$ cat src/rtl/key_debounce_mode.sv
// key_debounce_mode
// Conditions the raw active-low push-button for the VGA paint stage.
// The raw key passes through a two-flop synchroniser, then a stable-interval
// debounce FSM. The module produces a debounced level, one-cycle press and
// release strobes, and a wrap-around mode index that advances once per
// accepted press. All outputs are registered.
module key_debounce_mode #(
  parameter int DEBOUNCE_CYCLES = 50000,
  parameter int NUM_MODES       = 5,
  parameter int MODE_W          = 3
) (
  input  logic              Clk_50MHz,
  input  logic              Rst_n,
  input  logic              Key,
  output logic              Key_Pressed,
  output logic              Press_Pulse,
  output logic              Release_Pulse,
  output logic [MODE_W-1:0] Mode
);

  // One extra bit over clog2 gives headroom. The counter never reaches
  // DEBOUNCE_CYCLES, because every state exit clears it.
  localparam int CNT_W = $clog2(DEBOUNCE_CYCLES) + 1;

  localparam logic [CNT_W-1:0]  CNT_ZERO  = '0;
  localparam logic [CNT_W-1:0]  CNT_ONE   = CNT_W'(1);
  localparam logic [CNT_W-1:0]  CNT_LAST  = CNT_W'(DEBOUNCE_CYCLES - 1);
  localparam logic [MODE_W-1:0] MODE_ZERO = '0;
  localparam logic [MODE_W-1:0] MODE_ONE  = MODE_W'(1);
  localparam logic [MODE_W-1:0] MODE_LAST = MODE_W'(NUM_MODES - 1);

  typedef enum logic [1:0] {
    IDLE        = 2'd0,
    PRESS_CHK   = 2'd1,
    HELD        = 2'd2,
    RELEASE_CHK = 2'd3
  } state_t;

  // Synchroniser chain. Both flops reset to the released level (1).
  logic r_k1;
  logic r_ks;

  // FSM and output registers.
  state_t            r_state;
  logic [CNT_W-1:0]  r_cnt;
  logic              r_key_pressed;
  logic              r_press_pulse;
  logic              r_release_pulse;
  logic [MODE_W-1:0] r_mode;

  // Next-state values produced by the combinational process.
  state_t            w_state_next;
  logic [CNT_W-1:0]  w_cnt_next;
  logic              w_key_pressed_next;
  logic              w_press_pulse_next;
  logic              w_release_pulse_next;
  logic [MODE_W-1:0] w_mode_next;

  // Helper terms.
  logic              w_cnt_last;
  logic              w_key_low;
  logic [MODE_W-1:0] w_mode_inc;

  assign w_cnt_last = (r_cnt == CNT_LAST);
  assign w_key_low  = ~r_ks;
  assign w_mode_inc = (r_mode == MODE_LAST) ? MODE_ZERO : (r_mode + MODE_ONE);

  // Two-flop synchroniser. The raw Key is asynchronous to Clk_50MHz.
  always_ff @(posedge Clk_50MHz) begin
    if (!Rst_n) begin
      r_k1 <= 1'b1;
      r_ks <= 1'b1;
    end else begin
      r_k1 <= Key;
      r_ks <= r_k1;
    end
  end

  // Debounce FSM: next state, counter and registered outputs.
  always_comb begin
    w_state_next         = r_state;
    w_cnt_next           = r_cnt;
    w_key_pressed_next   = r_key_pressed;
    w_press_pulse_next   = 1'b0;
    w_release_pulse_next = 1'b0;
    w_mode_next          = r_mode;

    unique case (r_state)
      IDLE: begin
        if (w_key_low) begin
          w_state_next = PRESS_CHK;
          w_cnt_next   = CNT_ONE;
        end else begin
          w_cnt_next   = CNT_ZERO;
        end
      end

      PRESS_CHK: begin
        if (!w_key_low) begin
          // A bounce shorter than the interval: drop it silently.
          w_state_next = IDLE;
          w_cnt_next   = CNT_ZERO;
        end else if (w_cnt_last) begin
          w_state_next       = HELD;
          w_cnt_next         = CNT_ZERO;
          w_press_pulse_next = 1'b1;
          w_key_pressed_next = 1'b1;
          w_mode_next        = w_mode_inc;
        end else begin
          w_cnt_next = r_cnt + CNT_ONE;
        end
      end

      HELD: begin
        // Holding the key forever stays here. No repeat pulses.
        if (!w_key_low) begin
          w_state_next = RELEASE_CHK;
          w_cnt_next   = CNT_ONE;
        end
      end

      RELEASE_CHK: begin
        if (w_key_low) begin
          // A short release glitch: the key is still considered held.
          w_state_next = HELD;
          w_cnt_next   = CNT_ZERO;
        end else if (w_cnt_last) begin
          w_state_next         = IDLE;
          w_cnt_next           = CNT_ZERO;
          w_release_pulse_next = 1'b1;
          w_key_pressed_next   = 1'b0;
        end else begin
          w_cnt_next = r_cnt + CNT_ONE;
        end
      end

      default: begin
        w_state_next = IDLE;
        w_cnt_next   = CNT_ZERO;
      end
    endcase
  end

  // State and output registers. Reset abandons any check in progress.
  always_ff @(posedge Clk_50MHz) begin
    if (!Rst_n) begin
      r_state         <= IDLE;
      r_cnt           <= CNT_ZERO;
      r_key_pressed   <= 1'b0;
      r_press_pulse   <= 1'b0;
      r_release_pulse <= 1'b0;
      r_mode          <= MODE_ZERO;
    end else begin
      r_state         <= w_state_next;
      r_cnt           <= w_cnt_next;
      r_key_pressed   <= w_key_pressed_next;
      r_press_pulse   <= w_press_pulse_next;
      r_release_pulse <= w_release_pulse_next;
      r_mode          <= w_mode_next;
    end
  end

  assign Key_Pressed   = r_key_pressed;
  assign Press_Pulse   = r_press_pulse;
  assign Release_Pulse = r_release_pulse;
  assign Mode          = r_mode;

endmodule

$ cat config.mk
export PLATFORM = asap7
export DESIGN_NAME = key_debounce_mode
export DESIGN_NICKNAME = d
export VERILOG_FILES = /design/src/rtl/key_debounce_mode.sv
export SDC_FILE = /design/constraint.sdc
export NUM_CORES = 1
export LEC_CHECK = 0
export BUFFER_PORTS_ARGS = -buffer_cell BUFx2_ASAP7_75t_R
export CORE_ASPECT_RATIO = 0.75
export CORE_UTILIZATION = 45
export CORNER = TC
export CTS_BUF_LIST = BUFx2_ASAP7_75t_R BUFx4_ASAP7_75t_R BUFx8_ASAP7_75t_R
export CTS_CLUSTER_SIZE = 20
export DETAILED_ROUTE_END_ITERATION = 12
export PLACE_DENSITY = 0.65
export SETUP_SLACK_MARGIN = 10.0
export SYNTH_ARGS = -nofsm -noshare
export SYNTH_HDL_FRONTEND = slang
export SYNTH_SLANG_ARGS = --single-unit
$ cat constraint.sdc
# times in ps, capacitances in fF
create_clock -name Clk_50MHz -period 490 [get_ports Clk_50MHz]
set_clock_uncertainty 5 [all_clocks]
set_input_delay 49 -clock Clk_50MHz [delete_from_list [all_inputs] [get_ports Clk_50MHz]]
set_output_delay 49 -clock Clk_50MHz [all_outputs]
set_load 10 [all_outputs]
==> results.md, run 1 <==
- CTS tree: built
- Synth Area per Inst: 0.133 sq um
- Relative slew slack: between 50% and 60%
- Reg2reg start: r_cnt[0]$_SDFFE_PN0P_
- HP Class: input pin to flip-flop
- Max clock buf depth: 2
- Syn_nets: 147
- Post-synth cell types: 28
- Largest net degree at the start of global routing: 17
- Cts hold-fix bufs: 0
- Post-CTS resize count: 0
- Drt pass-1 iters: 2
- Sequential-to-total area share from yosys stat: 41.1%
- Run status: complete, no violations
- IO Port Bufs: 8
- Async S/R FF share, synth: 0%
- Placer congestion estimate: 0.496
- Setup TNS: 0 ps
- Fin nets: 153
- # setup viols final: 0
- Worst setup EP type: flip-flop
- Max VDD drop: 1.18 mV
- Mapped Cells: between 100 and 150
- Pwr dens: 4600 nW/um^2
- Final HPWL DP: 216 microns
- Post-synthesis xor/xnor area fraction: approximately 3.3%
- Starting Density: 47.3%
- Top sig layer: M5
- I/O Pins: 9
- Total core area: approximately 41 sq um
- RSZ-0062 raised after global routing: no
- M4 routed WL: 18 microns
- Minimum clock period: 334 ps
- Worst Path Max Fanout: 16
- Largest area contributor in the netlist: DFFHQNx1
- Total CTS buffers: 3
- Clock Sinks: 27
- Max-slew violations: 0
- ANT nets after route: 0
- Total Die Area: 73.0 sq um
- Hold Startpoint: Key
- Number of fill cells: roughly 210
- Synth-to-layout area growth: 7.45%
- Initial drt markers: 35
- CP required: 538 ps
- Routed wire length: 294 microns
- Main combinational cell family by area after synthesis: simple AND/OR/NAND/NOR gates
- Final hold vios: 0
- Syn Std Cell Area: 19.2 sq um
- Startpoint types: flip-flop
- Post-synthesis simple-gate area fraction: 37.9%
- Chip Height: 7.65 microns
- Max Cap Viol: 0
- Top cells by area, synth: DFFHQNx1 (41%), NAND2x1 (5.9%), OR4x1 (5.9%), AND3x1 (5.5%), INVx1 (3.7%)
- DR WL/cell: around 1.6 microns
- Cell Rows: 20
- #FFs+latches synth: 27
- Drt drc: 0
- ANT cells: 0
- Leak Pwr: 18.8 nW
- Vias in the first global route: 1099
- Share of cells above drive strength 1: 28.9%
- Worst Path Class, Setup: flip-flop to flip-flop
- Final cell count without fillers: between 150 and 200
- Post-CTS setup buffer count: 0
- Slew @ Worst Pin: 132 ps
- Top cell type's share of synthesized area: 41.1%
- Width of the die: approximately 9.5 microns
- M3 wire length: 128 microns
- M2 wire length: ~140 microns
- Worst Setup SP: r_cnt[0]$_SDFFE_PN0P_
- Adder-Cell Fraction of Synth Area: 0%
- Worst EP arrival: 382 ps
- Inst Count DP: 185
- Total Power: 0.0000948 W
- Clock Latency Late Sink: about 52 ps
- Warning count from the yosys run: 1
- Max Freq: 2.99 GHz
- Tot GR Track Use: about 5.2%
- Main synth FF type: DFFHQNx1
- Period utilisation layout: 68.2%
- Gr ovfl total: 0
- Compound-Gate Fraction of Synth Area: 10.8%
- Htree depth: 1
- Global-route wire length before repair: 493 microns
- Reg clk slew, reported paths: around 45 ps
- Via count: around 1200
- Clock root cell: BUFx2
- Vias per inst: 6.58
-- cell type report --
cell class              count  area, sq um  share of cell area (%)
flip-flops and latches     27         7.87                    38.2
multi-input cells          94         9.99                    48.5
inverters                  16        0.700                    3.40
clock buffers               4        0.292                    1.42
well taps                  40         1.17                    5.66
repair buffers              8        0.583                    2.83
-- stage by stage --
| step | util [%] | cell area, sq um | hold WS, ps | worst slack (ps) |
|---|---|---|---|---|
| 2_1_floorplan | - | 19.2 | 40.7 | 196 |
| 3_3_place_gp | 50.1 | 20.3 | 42.0 | 169 |
| 3_5_place_dp | 50.1 | 20.3 | 42.5 | 164 |
| 4_1_cts | 50.8 | 20.6 | 7.54 | 157 |
| 5_1_grt | 50.8 | 20.6 | 5.69 | 149 |
| 6_report | 50.8 | 20.6 | 8.15 | 156 |
-- metal layers --
layer	global-route usage, %	vias to the layer above
M6	0	0
M3	8.93	36
M2	13.4	686
M1	-	513
M4	2.34	8
M5	0.896	0
M7	0	-
-- layout by cell type (no fill, tap or decap), types with 2 or more instances in the layout --
cell / n
OR5x1: 2
OR4x1: 11
OR3x1: 8
NAND2x1: 13
AND2x2: 3
NOR3x1: 2
OR2x2: 4
DFFHQNx1: 27
AND5x1: 2
AND4x1: 4
OAI21x1: 2
NOR2x1: 3
AND3x2: 6
AND3x1: 12
OA21x2: 4
INVx1: 16
BUFx2: 12
OA211x2: 4
XOR2x2: 3
AND2x4: 4
AO31x2: 2
-- power by group --
part,switching [W],leakage [nW],internal (W)
combinational,0.00000106,12.6,0.000000787
clock,0.0000191,0.273,0.00000838
sequential,0.000000631,5.91,0.0000648
total,0.0000208,18.8,0.0000740
-- flip-flops by register name, summed over array words and instances (netlist names) --
signal and count:
Mode 3, Press_Pulse 1, r_ks 1, r_state 2
r_cnt 17, Key_Pressed 1, Release_Pulse 1, r_k1 1
-- Yosys cell counts (all sizes together) (2+ instances only) --
cell / number
AND5: 2
OR5: 2
AND2: 7
BUF: 7
AND4: 4
XOR2: 3
OR4: 11
OR2: 4
NAND2: 13
NOR3: 2
AND3: 18
OA21: 4
OR3: 8
NOR2: 3
DFFHQN: 27
AO31: 2
OA211: 4
OAI21: 2
INV: 16
-- cells by family after synthesis --
family,Yosys count
simple gates,74
buf+inv,23
flops,27
xor+xnor,4
compound gates,16
-- worst paths after layout --
check / end / slack, ps / depth (start not counted)
worst max-delay path: r_cnt[9]$_SDFFE_PN0P_ / 156 / 5
worst min-delay path: r_k1$_SDFF_PN1_ / 8 / 2
worst max register to register: r_cnt[9]$_SDFFE_PN0P_ / 156 / 5
worst min register to register: r_ks$_SDFF_PN1_ / 41 / 1
-- critical path: stages, from the launching register on --
cell and delay, ps:
DFFHQNx1 77, OR4x1 53, OR3x1 39, OR3x1 39, AO32x1 76, AND2x4 42
No activity file was read; power rests on OpenSTA's default activity.
==> inputs of run 2 (changes only) <==
Settings changed: PLACE_DENSITY 0.65 to 0.67.
Clock period 490 ps to 278 ps, I/O delays scaled along.
==> run 2 against run 1 <==
The flow now finishes with violations (setup timing); clock power grew 77%; highest routed layer unchanged; critical path depth is the same; fmax grew 20%; register-to-register slack lost 160 ps; combinational power grew to 2.6 times the previous value; flip-flop and latch count is the same.
==> results.md, run 2 (synthesis gave the netlist of run 1 again) <==
- CP bufs+invs: 0 (unchanged)
- Number of fill cells: 208 (+0.48%)
- Pwr dens: 6950 nW/um^2 (+51%)
- Global-route wire length before repair: 593 microns (+20%)
- Failing checks: setup timing
- Drt drc: 0 (unchanged)
- Largest delay share family, worst path: simple AND/OR/NAND/NOR gates
- Reg clk slew, reported paths: 45 ps (about the same)
- Max Freq: 3.59 GHz (+20%)
- Cell Chain, Critical Path: OR4x1 > OR4x1 > OR5x1 > XOR2x2 > AND2x4
- Worst Path Class, Setup: flip-flop to flip-flop
- Tot GR Track Use: 6.27% (+1.1 points)
- Clock Sinks: 27 (unchanged)
- Synth-to-layout area growth: 26.4%
- Period utilisation layout: 100% (+32 points)
- Vias in the first global route: 1316 (+20%)
- Max-slew violations: 0 (unchanged)
- Worst path most repeated cell: OR4x1
- CTS tree: built
- Worst Path Max Fanout: 3 (-13)
- Gr ovfl total: 0 (unchanged)
- IO Port Bufs: 8 (unchanged)
- # setup viols final: 1 (+1)
- Total Power: 0.000168 W (+78%)
- Multi-input logic area: 10.6 sq um (+5.7%)
- Initial drt markers: 0 (-100%)
- Max Cap Viol: 0 (unchanged)
- Htree depth: 1 (unchanged)
- HP Class: input pin to flip-flop
- I/O Pins: 9 (unchanged)
- Chip Height: 7.65 microns (unchanged)
- Startpoint types: flip-flop
- Most flops, register: r_cnt
- Crit-path max cell delay: 65 ps (-12 ps)
- Vias per inst: 6.56 (-0.31%)
- Slew @ Worst Pin: 80.5 ps (-51.8 ps)
- Most frequent cells in the layout: BUFx3 (30), DFFHQNx1 (27), INVx1 (16)
- Relative slew slack: 74.8% (+16 points)
- Total CTS buffers: 3 (unchanged)
- Drt pass-1 iters: 1 (-1)
- Fin nets: 187 (+22%)
- Minimum clock period: 279 ps (-55.5 ps)
- Place WS: -3.73 ps (-168 ps)
- Routed wire length: 353 microns (+20%)
- Total core area: 40.5 sq um (unchanged)
- ANT nets after route: 0 (unchanged)
- Placer congestion estimate: 0.513 (+3.5%)
- Run status: complete, but fails checks
- Share of cells above drive strength 1: 43.7% (+15 points)
- Clock Latency Late Sink: 51 ps (about the same)
- Max FFs per register: 17 (unchanged)
- Register area: 7.87 sq um (unchanged)
- Final hold vios: 0 (unchanged)
- Setup WS post-layout: -0.633 ps (-157 ps)
- Clock root cell: BUFx2
- Worst EP arrival: 314 ps (-68 ps)
- ANT cells: 0 (unchanged)
- Worst setup EP type: flip-flop
- Cell Rows: 20 (unchanged)
- Via count: 1462 (+18%)
- Total Die Area: 73.0 sq um (unchanged)
- Max clock buf depth: 2 (unchanged)
- DR WL/cell: 1.58 microns (+1.8%)
- Final HPWL DP: 257 microns (+19%)
- Commonest non-fill, non-tap cell in the layout: BUFx3
- Max VDD drop: 2.79 mV (+140%)
- Leak Pwr: 26.3 nW (+40%)
- Width of the die: 9.54 microns (unchanged)
- RSZ-0062 raised after global routing: yes
- CP required: 314 ps (-225 ps)
- Starting Density: 47.3% (unchanged)
- Slowest CP cell: DFFHQNx1
- Internal reg-to-reg setup slack: -0.6 ps (-157 ps)
- Largest net degree at the start of global routing: 15 (-2)
run 2: worst register-to-register path: stages, from the launching register on:
cell	delay (ps)
DFFHQNx1	65
OR4x1	43
OR4x1	43
OR5x1	53
XOR2x2	40
AND2x4	18
run 2: power by group:
part	switching [W]	internal, W	leakage (nW)	total, W
Clock	0.0000339	0.0000148	0.273	0.0000486
Combinational	0.00000259	0.00000220	20.1	0.00000482
Sequential	0.000000745	0.000114	5.91	0.000115
run 2: through the flow:
stage               util [%]  TNS [ps]  cells  area [sq um]  hold WS (ps)
floorplan                  -      -151    144          19.2          32.9
global placement        54.8    -0.606    206          22.2          41.0
detailed placement      54.8     -4.31    206          22.2          41.5
CTS                     57.4     -1.28    216          23.3          3.00
global route            59.8     -6.03    223          24.2          1.95
finish                  59.8    -0.633    223          24.2          2.99
run 2: repair_timing:
item / 4_1_cts / 5_1_grt
hold buffers: 2 / 0
setup buffers: 3 / 7
resized for setup: 4 / 3
pin swaps: 16 / 15
setup endpoints to repair: 20 / 21
gates cloned: 1 / 0
endpoints found under the hold margin: 3 / 0
run 2: final timing paths:
kind / from / to / depth (start not counted)
hold / removal: Key / r_k1$_SDFF_PN1_ / 3
setup / recovery: r_cnt[4]$_SDFFE_PN0P_ / r_cnt[13]$_SDFFE_PN0P_ / 5
hold reg to reg: r_k1$_SDFF_PN1_ / r_ks$_SDFF_PN1_ / 1
setup reg to reg: r_cnt[4]$_SDFFE_PN0P_ / r_cnt[13]$_SDFFE_PN0P_ / 5
run 2: layout make-up:
class                   instances  share of cell area, %
clock buffers                   4                   1.20
inverters                      16                   2.89
multi-input cells              94                   43.6
flip-flops and latches         27                   32.5
well taps                      40                   4.81
repair buffers                 42                   15.0
run 2: per-layer routing:
metal	up-vias	track usage, %	wire length, microns
M7	-	0	0
M6	0	0	0
M5	0	0.836	5
M4	10	2.00	23
M3	60	11.9	163
M2	811	15.8	161
M1	581	-	-
==> inputs of run 3 (changes only) <==
Settings changed: PLACE_DENSITY 0.67 to 0.65.
Clock period 278 ps to 340 ps, I/O delays scaled along.
==> run 3 against run 2 <==
The flow now finishes without violations; first-iteration DRC count grew 8; flip-flop and latch count unchanged; sequential power decreased by 18%; wire length decreased by 17%; total power is 19% lower; cell area decreased by 13%; largest power group unchanged; critical path type unchanged; non-clock buffer count down 29; core utilization decreased by 7.9 points; combinational power fell by 25%.
==> results.md, run 3 (synthesis gave the netlist of run 1 again) <==
- Number of fill cells: 209 (+0.48%)
- Max clock buf depth: 2 (unchanged)
- Worst Path Class, Setup: flip-flop to flip-flop
- Clock Sinks: 27 (unchanged)
- Cell area after layout: 21.0 sq um (-13%)
- RSZ-0062 raised after global routing: no
- Max FFs per register: 17 (unchanged)
- Final HPWL DP: 220 microns (-14%)
- Inst Count DP: 188 (-8.7%)
- DP Area: 20.6 sq um (-7.4%)
- Via count: 1258 (-14%)
- Leak Pwr: 19.5 nW (-26%)
- Commonest non-fill, non-tap cell in the layout: DFFHQNx1
- Drt pass-1 iters: 3 (+2)
- HP Class: input pin to flip-flop
- Reg clk slew, reported paths: 44 ps (about the same)
- Minimum clock period: 318 ps (+39.0 ps)
- I/O Pins: 9 (unchanged)
- Post-Route Utilization: 51.8% (-7.9 points)
- Slew @ Worst Pin: 79.2 ps (-1.36 ps)
- M3 wire length: 135 microns (-17%)
- M4 routed WL: 15 microns (-35%)
- Post-CTS resize count: 0 (-4)
- Hold Path Stages: 3 (unchanged)
- Hold Startpoint: Key
- M2 wire length: 136 microns (-16%)
- CP required: 376 ps (+63 ps)
- Worst EP arrival: 354 ps (+40 ps)
- Internal reg-to-reg setup slack: 22 ps (+23 ps)
- Share of cells above drive strength 1: 31.2% (-13 points)
- Global-route wire length before repair: 502 microns (-15%)
- Reg2reg start: r_cnt[4]$_SDFFE_PN0P_
- Gr ovfl total: 0 (unchanged)
- Clock root cell: BUFx2
- Max-slew violations: 0 (unchanged)
- Total core area: 40.5 sq um (unchanged)
- Synth-to-layout area growth: 9.58%
- Vias per inst: 6.48 (-1.1%)
- Drt drc: 0 (unchanged)
- Tot GR Track Use: 5.30% (-0.97 points)
- Largest net degree at the start of global routing: 17 (+2)
- ANT cells: 0 (unchanged)
- Relative slew slack: 75.3% (+0.42 points)
- Period utilisation layout: 93.4% (-6.8 points)
- ANT nets after route: 0 (unchanged)
- Most flops, register: r_cnt
- Crit-path max cell delay: 83 ps (+18 ps)
- Chip Height: 7.65 microns (unchanged)
- Most frequent cells in the layout: DFFHQNx1 (27), INVx1 (16), BUFx2 (14)
- CTS tree: built
- Final cell count without fillers: 194 (-13%)
- Fin nets: 158 (-16%)
- DR WL/cell: 1.51 microns (-4.9%)
- Post-CTS setup buffer count: 0 (-3)
- Starting Density: 47.3% (unchanged)
- Max Freq: 3.15 GHz (-12%)
- Setup TNS: 0 ps (+0.633 ps)
- Total CTS buffers: 3 (unchanged)
- Vias in the first global route: 1166 (-11%)
- Hold Path End: r_k1$_SDFF_PN1_
- # setup viols final: 0 (-1)
- Worst path most repeated cell: OR4x1
- Worst setup EP type: flip-flop
- CP bufs+invs: 0 (unchanged)
- Worst Path Max Fanout: 8 (+5)
- IO Port Bufs: 8 (unchanged)
- Run status: complete, no violations
- Routed wire length: 292 microns (-17%)
- Capturing point of the worst reg2reg path: r_cnt[13]$_SDFFE_PN0P_
- Width of the die: 9.54 microns (unchanged)
- Cell Rows: 20 (unchanged)
- Largest delay share family, worst path: simple AND/OR/NAND/NOR gates
- Max VDD drop: 1.66 mV (-40%)
- Htree depth: 1 (unchanged)
- Total Die Area: 73.0 sq um (unchanged)
- Multi-input logic area: 9.99 sq um (-5.4%)
- Register area: 7.87 sq um (unchanged)
- Pwr dens: 6520 nW/um^2 (-6.2%)
- Slowest CP cell: DFFHQNx1
- Final hold vios: 0 (unchanged)
- R2R depth: 5 (unchanged)
- Max Cap Viol: 0 (unchanged)
- Initial drt markers: 8 (+8)
- Cell Chain, Critical Path: OR4x1 > OR4x1 > OR5x1 > XOR2x2 > AND2x4
- Clock Latency Late Sink: 51 ps (about the same)
- Placer congestion estimate: 0.500 (-2.5%)
- Startpoint types: flip-flop
run 3: changes by cell type in the layout (fill, tap and decap cells not counted):
cell,before,now
AND5x1,0,2
AND5x2,2,0
AND3x1,11,12
AND3x4,2,0
BUFx6f,2,0
AND3x2,5,6
BUFx3,30,3
run 3: worst max-delay path by stage:
| stage | startpoint | depth (start not counted) | slack [ps] | end |
|---|---|---|---|---|
| 3_3_place_gp | r_cnt[4]$_SDFFE_PN0P_ | 5 | 35 | r_cnt[13]$_SDFFE_PN0P_ |
| 6_report | r_cnt[4]$_SDFFE_PN0P_ | 5 | 22 | r_cnt[13]$_SDFFE_PN0P_ |
| 4_1_cts | r_cnt[4]$_SDFFE_PN0P_ | 5 | 23 | r_cnt[13]$_SDFFE_PN0P_ |
| 2_1_floorplan | r_cnt[0]$_SDFFE_PN0P_ | 7 | 46 | r_cnt[10]$_SDFFE_PN0P_ |
| 3_5_place_dp | r_cnt[4]$_SDFFE_PN0P_ | 5 | 31 | r_cnt[13]$_SDFFE_PN0P_ |
| 5_1_grt | r_cnt[4]$_SDFFE_PN0P_ | 5 | 16 | r_cnt[13]$_SDFFE_PN0P_ |
run 3: timing repair:
action / CTS / global route
hold buffers: 2 / 0
endpoints found under the setup margin: 0 / 0
hold endpoints to repair: 2 / 0
run 3: worst register-to-register path, stage delays in order (launching register included):
cell	delay, ps
DFFHQNx1	83
OR4x1	51
OR4x1	49
OR5x1	61
XOR2x2	41
AND2x4	18
run 3: per-stage QoR:
stage | setup slack [ps] | hold slack [ps] | total power [W]
4_1_cts | 23.5 | 7.73 | 0.000138
6_report | 22.3 | 8.47 | 0.000137
2_1_floorplan | 45.7 | 39.1 | 0.000101
3_3_place_gp | 34.6 | 41.0 | 0.000102
5_1_grt | 16.4 | 5.49 | 0.000141
3_5_place_dp | 31.1 | 41.3 | 0.000102
run 3: power breakdown:
part | total, W | switching [W] | internal (W)
combinational | 0.00000363 | 0.00000196 | 0.00000165
clock | 0.0000394 | 0.0000273 | 0.0000121
sequential | 0.0000940 | 0.000000588 | 0.0000934
run 3: per-layer routing:
| layer | up-vias | GRT usage, % | share of wire [%] |
|---|---|---|---|
| M5 | 0 | 0.717 | 1.4 |
| M3 | 45 | 9.89 | 46 |
| M4 | 10 | 2.05 | 5.1 |
| M2 | 680 | 13.2 | 47 |
| M1 | 523 | - | - |
| M6 | 0 | 0 | 0 |
| M7 | - | 0 | 0 |
run 3: cell type report:
| class | count | area share [%] |
|---|---|---|
| multi-input cells | 94 | 47.5 |
| flip-flops and latches | 27 | 37.5 |
| well taps | 40 | 5.55 |
| repair buffers | 13 | 4.72 |
| inverters | 16 | 3.33 |
| clock buffers | 4 | 1.39 |
